File: config.mk
export PLATFORM = ihp-sg13g2
export DESIGN_NAME = mem_wb_stage
export DESIGN_NICKNAME = d
export VERILOG_FILES = /design/src/rtl/mem_wb_stage.sv
export SDC_FILE = /design/constraint.sdc
export NUM_CORES = 1
export LEC_CHECK = 0
export BUFFER_PORTS_ARGS = -buffer_cell sg13g2_buf_4
export CAP_MARGIN = 20
export CORE_UTILIZATION = 55
export CTS_BUF_LIST = sg13g2_buf_8
export CTS_CLUSTER_DIAMETER = 150
export DETAILED_ROUTE_END_ITERATION = 12
export GPL_TIMING_DRIVEN = 0
export HOLD_SLACK_MARGIN = 0.02
export PLACE_DENSITY = 0.75
export SYNTH_ARGS = -nofsm -noshare
export SYNTH_HDL_FRONTEND = slang
export SYNTH_SLANG_ARGS = --single-unit
File: constraint.sdc
create_clock -name clk -period 1.32 [get_ports clk]
set_input_delay 0.132 -clock clk [delete_from_list [all_inputs] [get_ports clk]]
set_output_delay 0.132 -clock clk [all_outputs]
set_load 0.02 [all_outputs]
File: src/rtl/mem_wb_stage.sv
// Memory stage and MEM/WB register: async-read data RAM, sync write, forwarding tap, writeback port.
// Latency: loads and ALU results reach wb_data one cycle after the MEM stage; hold freezes and flush bubbles.
module mem_wb_stage #(
  parameter int DEPTH = 32,
  parameter int AW    = 5
) (
  input  logic       clk,
  input  logic       rst,
  input  logic       WBregwr,
  input  logic       WBregomem,
  input  logic       MEMwr,
  input  logic [7:0] ALUout,
  input  logic [7:0] constant,
  input  logic [2:0] writeREG,
  input  logic [7:0] readDATA2,
  input  logic       hold,
  input  logic       flush,
  output logic       wb_regwr,
  output logic [2:0] wb_reg,
  output logic [7:0] wb_data,
  output logic [7:0] wb_constant,
  output logic [7:0] mem_fwd_data,
  output logic [7:0] store_count
);

  logic [7:0]    mem_q [DEPTH];
  logic [AW-1:0] addr;
  logic [7:0]    rdata;
  logic          store_en;

  logic       wb_regwr_q, wb_regwr_d;
  logic [2:0] wb_reg_q, wb_reg_d;
  logic [7:0] wb_data_q, wb_data_d;
  logic [7:0] wb_constant_q, wb_constant_d;
  logic [7:0] store_count_q, store_count_d;

  // Upper address bits are dropped, so out-of-range addresses alias modulo DEPTH.
  assign addr         = ALUout[AW-1:0];
  assign rdata        = mem_q[addr];
  assign mem_fwd_data = WBregomem ? rdata : ALUout;
  assign store_en     = MEMwr && !hold;

  // Contents survive reset; an asserted reset only blocks the write at the edge.
  always_ff @(posedge clk or negedge rst) begin
    if (!rst) begin
    end else if (store_en) begin
      mem_q[addr] <= readDATA2;
    end
  end

  always_comb begin
    wb_regwr_d    = wb_regwr_q;
    wb_reg_d      = wb_reg_q;
    wb_data_d     = wb_data_q;
    wb_constant_d = wb_constant_q;
    store_count_d = store_count_q;
    if (!hold) begin
      // A flushed slot still commits its store; only the following writeback is killed.
      wb_regwr_d    = flush ? 1'b0 : WBregwr;
      wb_reg_d      = writeREG;
      wb_data_d     = mem_fwd_data;
      wb_constant_d = constant;
      if (MEMwr && store_count_q != 8'hFF) begin
        store_count_d = store_count_q + 8'd1;
      end
    end
  end

  always_ff @(posedge clk or negedge rst) begin
    if (!rst) begin
      wb_regwr_q    <= 1'b0;
      wb_reg_q      <= 3'd0;
      wb_data_q     <= 8'd0;
      wb_constant_q <= 8'd0;
      store_count_q <= 8'd0;
    end else begin
      wb_regwr_q    <= wb_regwr_d;
      wb_reg_q      <= wb_reg_d;
      wb_data_q     <= wb_data_d;
      wb_constant_q <= wb_constant_d;
      store_count_q <= store_count_d;
    end
  end

  assign wb_regwr    = wb_regwr_q;
  assign wb_reg      = wb_reg_q;
  assign wb_data     = wb_data_q;
  assign wb_constant = wb_constant_q;
  assign store_count = store_count_q;

endmodule
==> results of run 1 <==
## per-layer routing
metal / part of all wire / routed length [um]
Metal5: 0.0023 / 124
Metal4: 0.038 / 2010
Metal3: 0.44 / 23400
Metal2: 0.52 / 27300
## repair_timing
item | 4_1_cts | 5_1_grt
hold endpoints to repair | 11 | 2
setup buffers | 59 | 12
hold buffers | 12 | 2
resized for setup | 114 | 18
endpoints found under the setup margin | 264 | 19
pin swaps | 26 | 15
## through the flow
step / setup TNS (ns) / hold slack, ns
after CTS: -1.66 / 0.0225
after global placement: -7.75 / 0.284
after global routing: -2.18 / 0.0449
final: -1.48 / 0.0876
after floorplan: 0 / 0.213
after detailed placement: -211.14 / 0.291
## cell families after synthesis
kind of cell,Yosys count,share of synthesized area
XOR/XNOR,6,0.00355
other,1,0.000295
flip-flops,284,0.566
AND/OR/NAND/NOR,150,0.0538
buffers and inverters,114,0.0534
AO/OA/AOI/OAI,44,0.0185
multiplexers,361,0.304
## layout by cell type (no fill, tap or decap), types with 3 or more instances in the layout
master,n
sg13g2_a21oi_1,7
sg13g2_a221oi_1,3
sg13g2_a22oi_1,17
sg13g2_and2_1,9
sg13g2_and4_1,4
sg13g2_buf_1,106
sg13g2_buf_16,26
sg13g2_buf_2,34
sg13g2_buf_4,78
sg13g2_buf_8,69
sg13g2_dfrbpq_1,280
sg13g2_dfrbpq_2,4
sg13g2_dlygate4sd3_1,14
sg13g2_inv_1,13
sg13g2_mux2_1,313
sg13g2_mux4_1,46
sg13g2_nand2_1,26
sg13g2_nand2_2,8
sg13g2_nand2b_1,11
sg13g2_nand3_1,10
sg13g2_nand4_1,4
sg13g2_nor2_1,39
sg13g2_nor2_2,14
sg13g2_nor2b_1,3
sg13g2_nor2b_2,3
sg13g2_nor3_2,3
sg13g2_nor4_2,3
sg13g2_o21ai_1,14
sg13g2_or3_1,5
sg13g2_tiehi,256
sg13g2_xnor2_1,5
## power by group through the flow
stage                     Combinational, uW  Sequential [uW]  Clock (uW)
after global routing                   2200            13000        5220
after CTS                              2020            13000        4930
after floorplan                        1100            13000           0
final                                  2060            13000        4930
after global placement                 1700            13100           0
after detailed placement               1780            13100           0
## how the worst min path moves through the flow
| stage | startpoint | slack [ns] | endpoint | cells after the start |
|---|---|---|---|---|
| 2_1_floorplan | flush | 0.21 | wb_regwr$_DFFE_PN0N_ | 1 |
| 6_report | hold | 0.09 | wb_reg[1]$_DFFE_PN0N_ | 2 |
| 3_3_place_gp | wb_regwr$_DFFE_PN0N_ | 0.28 | wb_regwr$_DFFE_PN0N_ | 2 |
| 4_1_cts | MEMwr | 0.02 | store_count[7]$_DFFE_PN0P_ | 3 |
| 3_5_place_dp | wb_data[7]$_DFFE_PN0N_ | 0.29 | wb_data[7]$_DFFE_PN0N_ | 2 |
| 5_1_grt | hold | 0.04 | wb_reg[1]$_DFFE_PN0N_ | 2 |
## layout make-up
class                   instances  area (um2)  share of cell area
plain buffers                  99        1500              0.0492
repair buffers                179        2590              0.0847
multi-input cells             561        9430               0.309
clock buffers                  49        1160              0.0378
inverters                      15        85.3             0.00279
flip-flops and latches        284       13900               0.456
clock inverters                 1        10.9            0.000356
tie cells                     256        1860              0.0608
## critical path: stages (launching register included)
cell and delay [ns]:
sg13g2_dfrbpq_1 0.18, sg13g2_mux4_1 0.26, sg13g2_mux4_1 0.25, sg13g2_o21ai_1 0.19, sg13g2_nand2b_1 0.10, sg13g2_buf_4 0.10, sg13g2_buf_8 0.08
==> metrics.cfg, run 1 <==
[cts]
clock_path_buffers=3
clkTransAtPathRegs_ns=0.03
numClockSinks=284
clk_latency_ns=0.29
tritoncts=done
cts.htree.levels=3
tritoncts.num_buffers=45
root_buffer=sg13g2_buf_8

[synthesis]
ys_dominant_reg_cell=sg13g2_dfrbpq_1
synth_seq_area_share=0.566
synthesis.area_um2=24600
synth_top_area_cell=sg13g2_dfrbpq_1
postSynthRegisterBits=284
synth.distinct_cells=37
syn_inst=960
yosysTopAreaCellShare=0.566
post_synth_main_area_contributors=sg13g2_dfrbpq_1 (57%), sg13g2_mux2_1 (23%), sg13g2_mux4_1 (7.1%), sg13g2_nor2_1 (1.3%), sg13g2_buf_4 (1.2%)
synth.avg_cell_area_um2=25.6
leading_cell_type_by_number_of_instances_after_synthesis=sg13g2_mux2_1
yosys_warnings=1
synth_common_cells=sg13g2_mux2_1 (315), sg13g2_dfrbpq_1 (284), sg13g2_mux4_1 (46), sg13g2_nor2_1 (45), sg13g2_buf_1 (37)

[detailed_routing]
dr.first_iter.drc_count=556
post-route-drc-count=0
routed_via_density=6.10
dr_total_vias=8805
finalWirelength_um=52800
first_pass_iters=4
detail_route.wl_per_cell_um=36.6
ant_nets=0

[power]
share_clk_of_total_power=0.247
power_switching_share=0.170
power.total_uw=20000
internal_power_uw=16600
ir_worst_vdd_v=0.00729
power_density_nw_per_um2=654
leakage_power_summed_over_all_cells_uw=1.07
power.share.combinational=0.103
power.net_switching_uw=3400
proportion_of_power_drawn_by_flip_flops_and_latches=0.649

[setup_path]
regToRegSetupSlack_ns=0.01
worst_r2r_path_depth=6
critical_path_rt_ns=1.19
cp_max_fo=2
worst-endpoint-arrival_ns=1.44
critical_path_origin=mem_q[29][2]$_DFFE_PP_
worstSetupEndpointType=output port
endpoint_of_the_worst_register_to_register_path=wb_data[2]$_DFFE_PN0N_
critPathKind=register to output port
setup.worst_path.start_class=register
timing.critical_path.to=mem_fwd_data[2]
worst_r2r_startpoint=mem_q[29][2]$_DFFE_PP_

[timing]
timing.final.ws_setup_ns=-0.256
shortest_period_the_worst_path_allows_ns=1.58
clock-skew-final_ns=0.00578
report.final.slew_viol_count=0
timing.final.setup_violations=8
fanout_violations=0
headroom_to_the_max_slew_limit=0.868
tightest_slew_ns=0.332
achievable-frequency_ghz=0.634
grt_setup_unrepaired=true
period_share=1.19
count_of_final_hold_check_violations=0

[finish]
layout-drive-gt1-share=0.174
insertedDiodeCount=0
layout-area-overhead-vs-synth_pct=24.4
largest_register_ffs=256
most_flops_register=mem_q
finish.cell_count_without_fillers=1444
num-nets-final=1475
post-route-util=0.697
fillerInstances=1821
post-route-cell-area_um2=30600

[floorplan]
die-area_um2=60700
floorplan.die.width_um=246
top_level_ports=70
initial_utilization=0.561
die_h_um=246
coreArea_um2=43800
number_of_rows_created_at_floorplan=55
taps=0

[placement]
detailed_place.area_um2=27600
io_buffers=55
dp_worst_setup_slack_ns=-1.46
placedCellCount=1324
post-dp-hpwl_um=39300
gp_routability_congestion=0.532

[global_route]
grt.total_usage=0.115
grt_pass1_vias=9290
busiest_metal_layer_after_global_routing=Metal2
first_pass_grt_wire_length_um=76400
grt.metal3_usage=0.182
antenna_found_initial=0
grt_start_max_net_pins=9
metal4_usage=0.00488
grt_remaining_overflow=0
grt_metal2_use=0.283

[flow_run]
maxCapViolCount=0

[hold_path]
holdCritPathClass=input port to register

[status]
failed_checks=negative setup slack
outcome=finished, violations left

(Power assumes the default switching activity.)
==> run 2, diff against run 1 <==
--- a/config.mk
+++ b/config.mk
@@ -5,6 +5,7 @@
 export SDC_FILE = /design/constraint.sdc
 export NUM_CORES = 1
 export LEC_CHECK = 0
+export ABC_AREA = 1
 export BUFFER_PORTS_ARGS = -buffer_cell sg13g2_buf_4
 export CAP_MARGIN = 20
 export CORE_UTILIZATION = 55
==> run 2 against run 1 <==
- the flow still finishes with violations (negative setup slack)
- clock skew decreased by 0.00066 ns
- register-to-register slack got worse by 0.09 ns
- power decreased by 0.71%
- critical path type is now input port to output port
- critical path depth increased by 11
==> metrics.cfg, run 2 <==
[hold_path]
holdCritPathClass=input port to register  ; unchanged

[cts]
root_buffer=sg13g2_buf_8  ; unchanged
tritoncts=done  ; unchanged
clock_path_buffers=3  ; unchanged
tritoncts.num_buffers=45  ; unchanged
clk_latency_ns=0.29  ; about the same
clkTransAtPathRegs_ns=0.03  ; about the same
numClockSinks=284  ; unchanged
cts.htree.levels=3  ; unchanged

[timing]
timing.final.ws_setup_ns=-0.157  ; was -0.256 ns
shortest_period_the_worst_path_allows_ns=1.48  ; was 1.58 ns
final.hold.worst_slack_ns=0.0456  ; was 0.0876 ns
fin_tns_setup_ns=-1.17  ; was -1.48 ns
achievable-frequency_ghz=0.677  ; was 0.634 GHz
fanout_violations=0  ; unchanged
headroom_to_the_max_slew_limit=0.845  ; was 0.868
grt_setup_unrepaired=true  ; unchanged
timing.final.setup_violations=11  ; was 8
period_share=1.12  ; was 1.19
count_of_final_hold_check_violations=0  ; unchanged
clock-skew-final_ns=0.00512  ; was 0.00578 ns
report.final.slew_viol_count=0  ; unchanged
tightest_slew_ns=0.389  ; was 0.332 ns

[setup_path]
cp_max_fo=8  ; was 2
critPathKind=input port to output port  ; was register to output port
setup.worst_path.start_class=input port  ; was register
worst-endpoint-arrival_ns=1.34  ; was 1.44 ns
worstSetupEndpointType=output port  ; unchanged
critical_path_rt_ns=1.19  ; about the same

[floorplan]
initial_utilization=0.557  ; was 0.561
floorplan.die.width_um=249  ; was 246 um
top_level_ports=70  ; unchanged
taps=0  ; unchanged
die_h_um=249  ; was 246 um
die-area_um2=61900  ; was 60,700 um2
coreArea_um2=45100  ; was 43,800 um2
number_of_rows_created_at_floorplan=56  ; was 55

[global_route]
grt_remaining_overflow=0  ; unchanged
first_pass_grt_wire_length_um=86200  ; was 76,400 um
grt_pass1_vias=11600  ; was 9,290
antenna_found_initial=0  ; unchanged
grt_start_max_net_pins=9  ; unchanged
grt.total_usage=0.123  ; was 0.115

[finish]
layout_commonest_cell=sg13g2_nand2_1  ; was sg13g2_mux2_1
fillerInstances=2146  ; was 1,821
layout-area-overhead-vs-synth_pct=24.6  ; was 24.4%
num-nets-final=2091  ; was 1,475
most_flops_register=mem_q  ; unchanged
register_area_um2=13900  ; about the same
insertedDiodeCount=0  ; unchanged
layout-drive-gt1-share=0.185  ; was 0.174
finish.cell_count_without_fillers=2060  ; was 1,444
largest_register_ffs=256  ; unchanged
final_cell_mix=sg13g2_nand2_1 (480), sg13g2_dfrbpq_1 (281), sg13g2_o21ai_1 (278)  ; was sg13g2_mux2_1 (313), sg13g2_dfrbpq_1 (280), sg13g2_tiehi (256)
area_occupied_by_multi_input_gates_um2=9470  ; was 9430 um2

[placement]
gp_routability_congestion=0.460  ; was 0.532
placedCellCount=1948  ; was 1,324
post-dp-hpwl_um=44200  ; was 39,300 um
io_buffers=64  ; was 55

[synthesis]
post_synth_main_area_contributors=sg13g2_dfrbpq_1 (55%), sg13g2_nand2_1 (15%), sg13g2_o21ai_1 (10%), sg13g2_buf_8 (3.2%), sg13g2_nor2_1 (2.8%)  ; was sg13g2_dfrbpq_1 (57%), sg13g2_mux2_1 (23%), sg13g2_mux4_1 (7.1%), sg13g2_nor2_1 (1.3%), sg13g2_buf_4 (1.2%)
yosys_warnings=1  ; unchanged
postSynthRegisterBits=284  ; unchanged
synth_common_cells=sg13g2_nand2_1 (515), sg13g2_dfrbpq_1 (284), sg13g2_o21ai_1 (278), sg13g2_nor2_1 (97), sg13g2_nand2_2 (48)  ; was sg13g2_mux2_1 (315), sg13g2_dfrbpq_1 (284), sg13g2_mux4_1 (46), sg13g2_nor2_1 (45), sg13g2_buf_1 (37)
ys_dominant_reg_cell=sg13g2_dfrbpq_1  ; unchanged
yosysTopAreaCellShare=0.553  ; was 0.566
synth_top_area_cell=sg13g2_dfrbpq_1  ; unchanged
synth_seq_area_share=0.553  ; was 0.566
leading_cell_type_by_number_of_instances_after_synthesis=sg13g2_nand2_1  ; was sg13g2_mux2_1
synthesis.area_um2=25100  ; was 24,600 um2
syn_inst=1535  ; was 960
synth.avg_cell_area_um2=16.4  ; was 25.6 um2
synth.distinct_cells=27  ; was 37

[detailed_routing]
post-route-drc-count=0  ; unchanged
finalWirelength_um=57900  ; was 52,800 um
ant_nets=0  ; unchanged
detail_route.wl_per_cell_um=28.1  ; was 36.6 um
routed_via_density=5.83  ; was 6.10
dr_total_vias=12000  ; was 8,805
first_pass_iters=4  ; unchanged
dr.first_iter.drc_count=877  ; was 556

[status]
failed_checks=negative setup slack  ; unchanged
outcome=finished, violations left  ; unchanged

[power]
ir_worst_vdd_v=0.00946  ; was 0.00729 V
power_density_nw_per_um2=633  ; was 654 nW/um2
leakage_power_summed_over_all_cells_uw=1.07  ; about the same

[flow_run]
maxCapViolCount=0  ; unchanged

[run 2: worst max-delay path, cell delays in order]
cell and delay (ns):
sg13g2_buf_16 0.07, sg13g2_inv_8 0.02, sg13g2_nor2_2 0.03, sg13g2_buf_8 0.09, sg13g2_buf_16 0.08, sg13g2_buf_16 0.07, sg13g2_buf_16 0.07, sg13g2_buf_16 0.07
sg13g2_buf_8 0.07, sg13g2_a22oi_1 0.08, sg13g2_nand2_1 0.08, sg13g2_nand2_2 0.04, sg13g2_nand2_2 0.06, sg13g2_nor2b_2 0.11, sg13g2_nand2_2 0.07, sg13g2_and2_1 0.09
sg13g2_buf_8 0.08
[run 2: repair_timing]
item	4_1_cts	5_1_grt
hold buffers	13	0
hold endpoints to repair	12	0
pin swaps	26	34
gates cloned	0	0
resized for setup	118	53
setup buffers	18	32
setup endpoints to repair	215	39
[run 2: routing by layer]
layer / track usage / vias to the layer above / wire, um
Metal5: 0 / - / 36
Metal2: 0.312 / 5541 / 30100
Metal1: - / 6015 / -
Metal4: 0.00197 / 7 / 3410
Metal3: 0.189 / 449 / 24400
[run 2: worst paths after layout]
kind | slack [ns] | to | startpoint | cells past startpoint
min reg2reg | 0.29 | mem_q[8][1]$_DFFE_PP_ | mem_q[8][1]$_DFFE_PP_ | 2
max in group asynchronous | 0.96 | store_count[0]$_DFFE_PN0P_ | rst | 3
max | -0.16 | mem_fwd_data[3] | ALUout[0] | 17
max reg2reg | -0.08 | wb_data[5]$_DFFE_PN0N_ | mem_q[6][5]$_DFFE_PP_ | 16
min in group asynchronous | 0.19 | wb_constant[7]$_DFFE_PN0N_ | rst | 2
min | 0.05 | wb_constant[4]$_DFFE_PN0N_ | constant[4] | 2
[run 2: layout make-up]
| type | instances | share of cell area |
|---|---|---|
| Tie cell | 256 | 0.0593 |
| Multi-Input combinational cell | 1101 | 0.302 |
| Clock buffer | 49 | 0.0369 |
| Timing Repair Buffer | 220 | 0.0890 |
| Sequential cell | 284 | 0.444 |
| Clock inverter | 1 | 0.000348 |
| Buffer | 101 | 0.0573 |
| Inverter | 48 | 0.0104 |
[run 2: cells by family after synthesis]
| kind of cell | count (synthesis) | share of synthesized area |
|---|---|---|
| xor gates and xnor gates | 4 | 0.00231 |
| other | 1 | 0.000289 |
| muxes | 11 | 0.00794 |
| AOI/OAI and AO/OA | 338 | 0.125 |
| DFF | 284 | 0.553 |
| and+or+nand+nor | 748 | 0.231 |
| buffers and inverters | 149 | 0.0805 |
[run 2: power breakdown]
part / internal, uW / switching, uW
registers: 12700 / 292
logic: 857 / 1070
clock network: 2740 / 2190
total: 16300 / 3560
[run 2: metrics by stage]
| step | total power (uW) | utilization | setup WS, ns | cell area [um2] |
|---|---|---|---|---|
| after floorplan | 14000 | - | 0.223 | 27000 |
| after global placement | 14600 | 0.619 | -0.183 | 27900 |
| after detailed placement | 14800 | 0.634 | -0.671 | 28600 |
| after CTS | 19700 | 0.684 | -0.156 | 30900 |
| after global routing | 20400 | 0.694 | -0.206 | 31300 |
| final | 19800 | 0.694 | -0.157 | 31300 |
==> run 3, diff against run 2 <==
--- a/config.mk
+++ b/config.mk
@@ -8,6 +8,7 @@
 export ABC_AREA = 1
 export BUFFER_PORTS_ARGS = -buffer_cell sg13g2_buf_4
 export CAP_MARGIN = 20
+export CORE_ASPECT_RATIO = 0.9
 export CORE_UTILIZATION = 55
 export CTS_BUF_LIST = sg13g2_buf_8
 export CTS_CLUSTER_DIAMETER = 150
==> run 3 against run 2 <==
- worst hold slack gained 0.0050 ns
- global-route usage grew 0.19 points
- setup slack gained 0.0059 ns
- sequential cell count is the same
- clock power is essentially flat
- first-iteration DRC count shrank 1.7%
- register-to-register slack gained 0.02 ns
- the run still ends with negative setup slack unresolved
- power grew 0.27%
- die area is essentially flat
- utilization shrank 0.061 points
- largest power group unchanged
- critical path depth shrank 1
- sequential power is essentially flat
- critical path type unchanged
==> metrics.cfg, run 3 (synthesis gave the netlist of run 2 again) <==
[status]
outcome=finished, violations left  ; unchanged
failed_checks=negative setup slack  ; unchanged

[timing]
final.hold.worst_slack_ns=0.0506  ; was 0.0456 ns
headroom_to_the_max_slew_limit=0.836  ; was 0.845
fanout_violations=0  ; unchanged
timing.final.setup_violations=10  ; was 11
shortest_period_the_worst_path_allows_ns=1.47  ; was 1.48 ns
report.final.slew_viol_count=0  ; unchanged
grt_setup_unrepaired=true  ; unchanged
tightest_slew_ns=0.412  ; was 0.389 ns
clock-skew-final_ns=0.00724  ; was 0.00512 ns
count_of_final_hold_check_violations=0  ; unchanged
timing.final.ws_setup_ns=-0.151  ; was -0.157 ns
achievable-frequency_ghz=0.680  ; was 0.677 GHz
period_share=1.11  ; was 1.12

[finish]
most_flops_register=mem_q  ; unchanged
layout_commonest_cell=sg13g2_nand2_1  ; unchanged
layout-drive-gt1-share=0.185  ; about the same
fillerInstances=2155  ; was 2,146
layout-area-overhead-vs-synth_pct=24.4  ; was 24.6%
post-route-util=0.694  ; about the same
insertedDiodeCount=0  ; unchanged
largest_register_ffs=256  ; unchanged
final_cell_mix=sg13g2_nand2_1 (483), sg13g2_dfrbpq_1 (284), sg13g2_o21ai_1 (278)  ; was sg13g2_nand2_1 (480), sg13g2_dfrbpq_1 (281), sg13g2_o21ai_1 (278)
num-nets-final=2096  ; was 2,091

[setup_path]
setup.worst_path.start_class=input port  ; unchanged
cp_max_fo=8  ; unchanged
critical_path_rt_ns=1.19  ; about the same
worstSetupEndpointType=output port  ; unchanged
worst-endpoint-arrival_ns=1.34  ; about the same
critPathKind=input port to output port  ; unchanged

[floorplan]
initial_utilization=0.558  ; was 0.557
floorplan.die.width_um=260  ; was 249 um
top_level_ports=70  ; unchanged
number_of_rows_created_at_floorplan=53  ; was 56
die_h_um=238  ; was 249 um
taps=0  ; unchanged
coreArea_um2=45100  ; about the same
die-area_um2=61900  ; about the same

[cts]
numClockSinks=284  ; unchanged
clock_path_buffers=3  ; unchanged
tritoncts=done  ; unchanged
tritoncts.num_buffers=45  ; unchanged
clkTransAtPathRegs_ns=0.03  ; about the same
root_buffer=sg13g2_buf_8  ; unchanged
cts.htree.levels=3  ; unchanged
clk_latency_ns=0.29  ; about the same

[detailed_routing]
post-route-drc-count=0  ; unchanged
first_pass_iters=5  ; was 4
dr.first_iter.drc_count=862  ; was 877
finalWirelength_um=59700  ; was 57,900 um
ant_nets=0  ; unchanged
detail_route.wl_per_cell_um=28.9  ; was 28.1 um
dr_total_vias=11900  ; was 12,000
routed_via_density=5.74  ; was 5.83

[global_route]
antenna_found_initial=0  ; unchanged
grt.total_usage=0.124  ; was 0.123
grt_start_max_net_pins=9  ; unchanged
grt_remaining_overflow=0  ; unchanged
grt_pass1_vias=11800  ; was 11,600
first_pass_grt_wire_length_um=88400  ; was 86,200 um

[flow_run]
maxCapViolCount=0  ; unchanged

[hold_path]
holdCritPathClass=input port to register  ; unchanged

[placement]
gp_routability_congestion=0.570  ; was 0.460
dp_worst_setup_slack_ns=-0.872  ; was -0.671 ns
post-dp-hpwl_um=45700  ; was 44,200 um
io_buffers=64  ; unchanged

[power]
leakage_power_summed_over_all_cells_uw=1.07  ; about the same
power_density_nw_per_um2=635  ; was 633 nW/um2
ir_worst_vdd_v=0.00868  ; was 0.00946 V

-- run 3: power by group --
group          switching, uW  total (uW)  internal [uW]
clock network           2210        4950           2740
logic                   1120        1970            849
registers                291       13000          12700
-- run 3: through the flow --
| step | cell area, um2 | instances | total power [uW] | TNS, ns |
|---|---|---|---|---|
| after floorplan | 27000 | 1790 | 14000 | 0 |
| after global placement | 27900 | 1854 | 14700 | -1.67 |
| after detailed placement | 28600 | 1948 | 14800 | -73.77 |
| after CTS | 30900 | 2040 | 19800 | -0.889 |
| after global routing | 31300 | 2065 | 20400 | -1.86 |
| final | 31300 | 2065 | 19900 | -1.14 |
-- run 3: final timing paths --
path                                   startpoint                    endpoint  slack, ns  cells after the start
hold reg to reg            mem_q[10][6]$_DFFE_PP_      mem_q[10][6]$_DFFE_PP_       0.29                      2
hold / removal                        writeREG[2]       wb_reg[2]$_DFFE_PN0N_       0.05                      2
setup reg to reg           mem_q[10][6]$_DFFE_PP_      wb_data[6]$_DFFE_PN0N_      -0.06                     15
max in group asynchronous                     rst  wb_constant[6]$_DFFE_PN0N_       0.73                      3
setup / recovery                        ALUout[1]             mem_fwd_data[4]      -0.15                     16
min in group asynchronous                     rst       wb_reg[1]$_DFFE_PN0N_       0.23                      2
-- run 3: cell type report --
class / instances / area [um2] / share of cell area
repair buffers: 226 / 2750 / 0.0880
plain buffers: 100 / 1760 / 0.0564
tie cells: 256 / 1860 / 0.0594
clock buffers: 49 / 1160 / 0.0369
multi-input cells: 1101 / 9510 / 0.304
inverters: 48 / 327 / 0.0104
clock inverters: 1 / 10.9 / 0.000348
flip-flops and latches: 284 / 13900 / 0.445
-- run 3: critical path: stages --
cell and delay, ns:
sg13g2_buf_16 0.07, sg13g2_inv_8 0.02, sg13g2_nor2_2 0.05, sg13g2_buf_16 0.08, sg13g2_buf_16 0.07, sg13g2_buf_16 0.07
sg13g2_buf_16 0.07, sg13g2_buf_16 0.08, sg13g2_a22oi_1 0.11, sg13g2_nand2_2 0.11, sg13g2_nand2_2 0.05, sg13g2_nand2_2 0.06
sg13g2_nor2b_2 0.10, sg13g2_nand2_2 0.07, sg13g2_and2_1 0.10, sg13g2_buf_8 0.09
-- run 3: what timing repair did --
| action | in CTS | in global routing |
|---|---|---|
| setup buffers | 38 | 18 |
| endpoints found under the setup margin | 101 | 67 |
| pin swaps | 35 | 26 |
| hold buffers | 6 | 7 |
| resized for setup | 135 | 35 |
| hold endpoints to repair | 5 | 7 |
-- run 3: metal layers --
metal | share of wire | vias up | track usage | routed length, um
Metal1 | - | 6038 | - | -
Metal2 | 0.48 | 5435 | 0.294 | 28700
Metal3 | 0.47 | 385 | 0.210 | 28000
Metal4 | 0.051 | 4 | 0.00125 | 3030
Metal5 | 0.00042 | - | 0 | 25
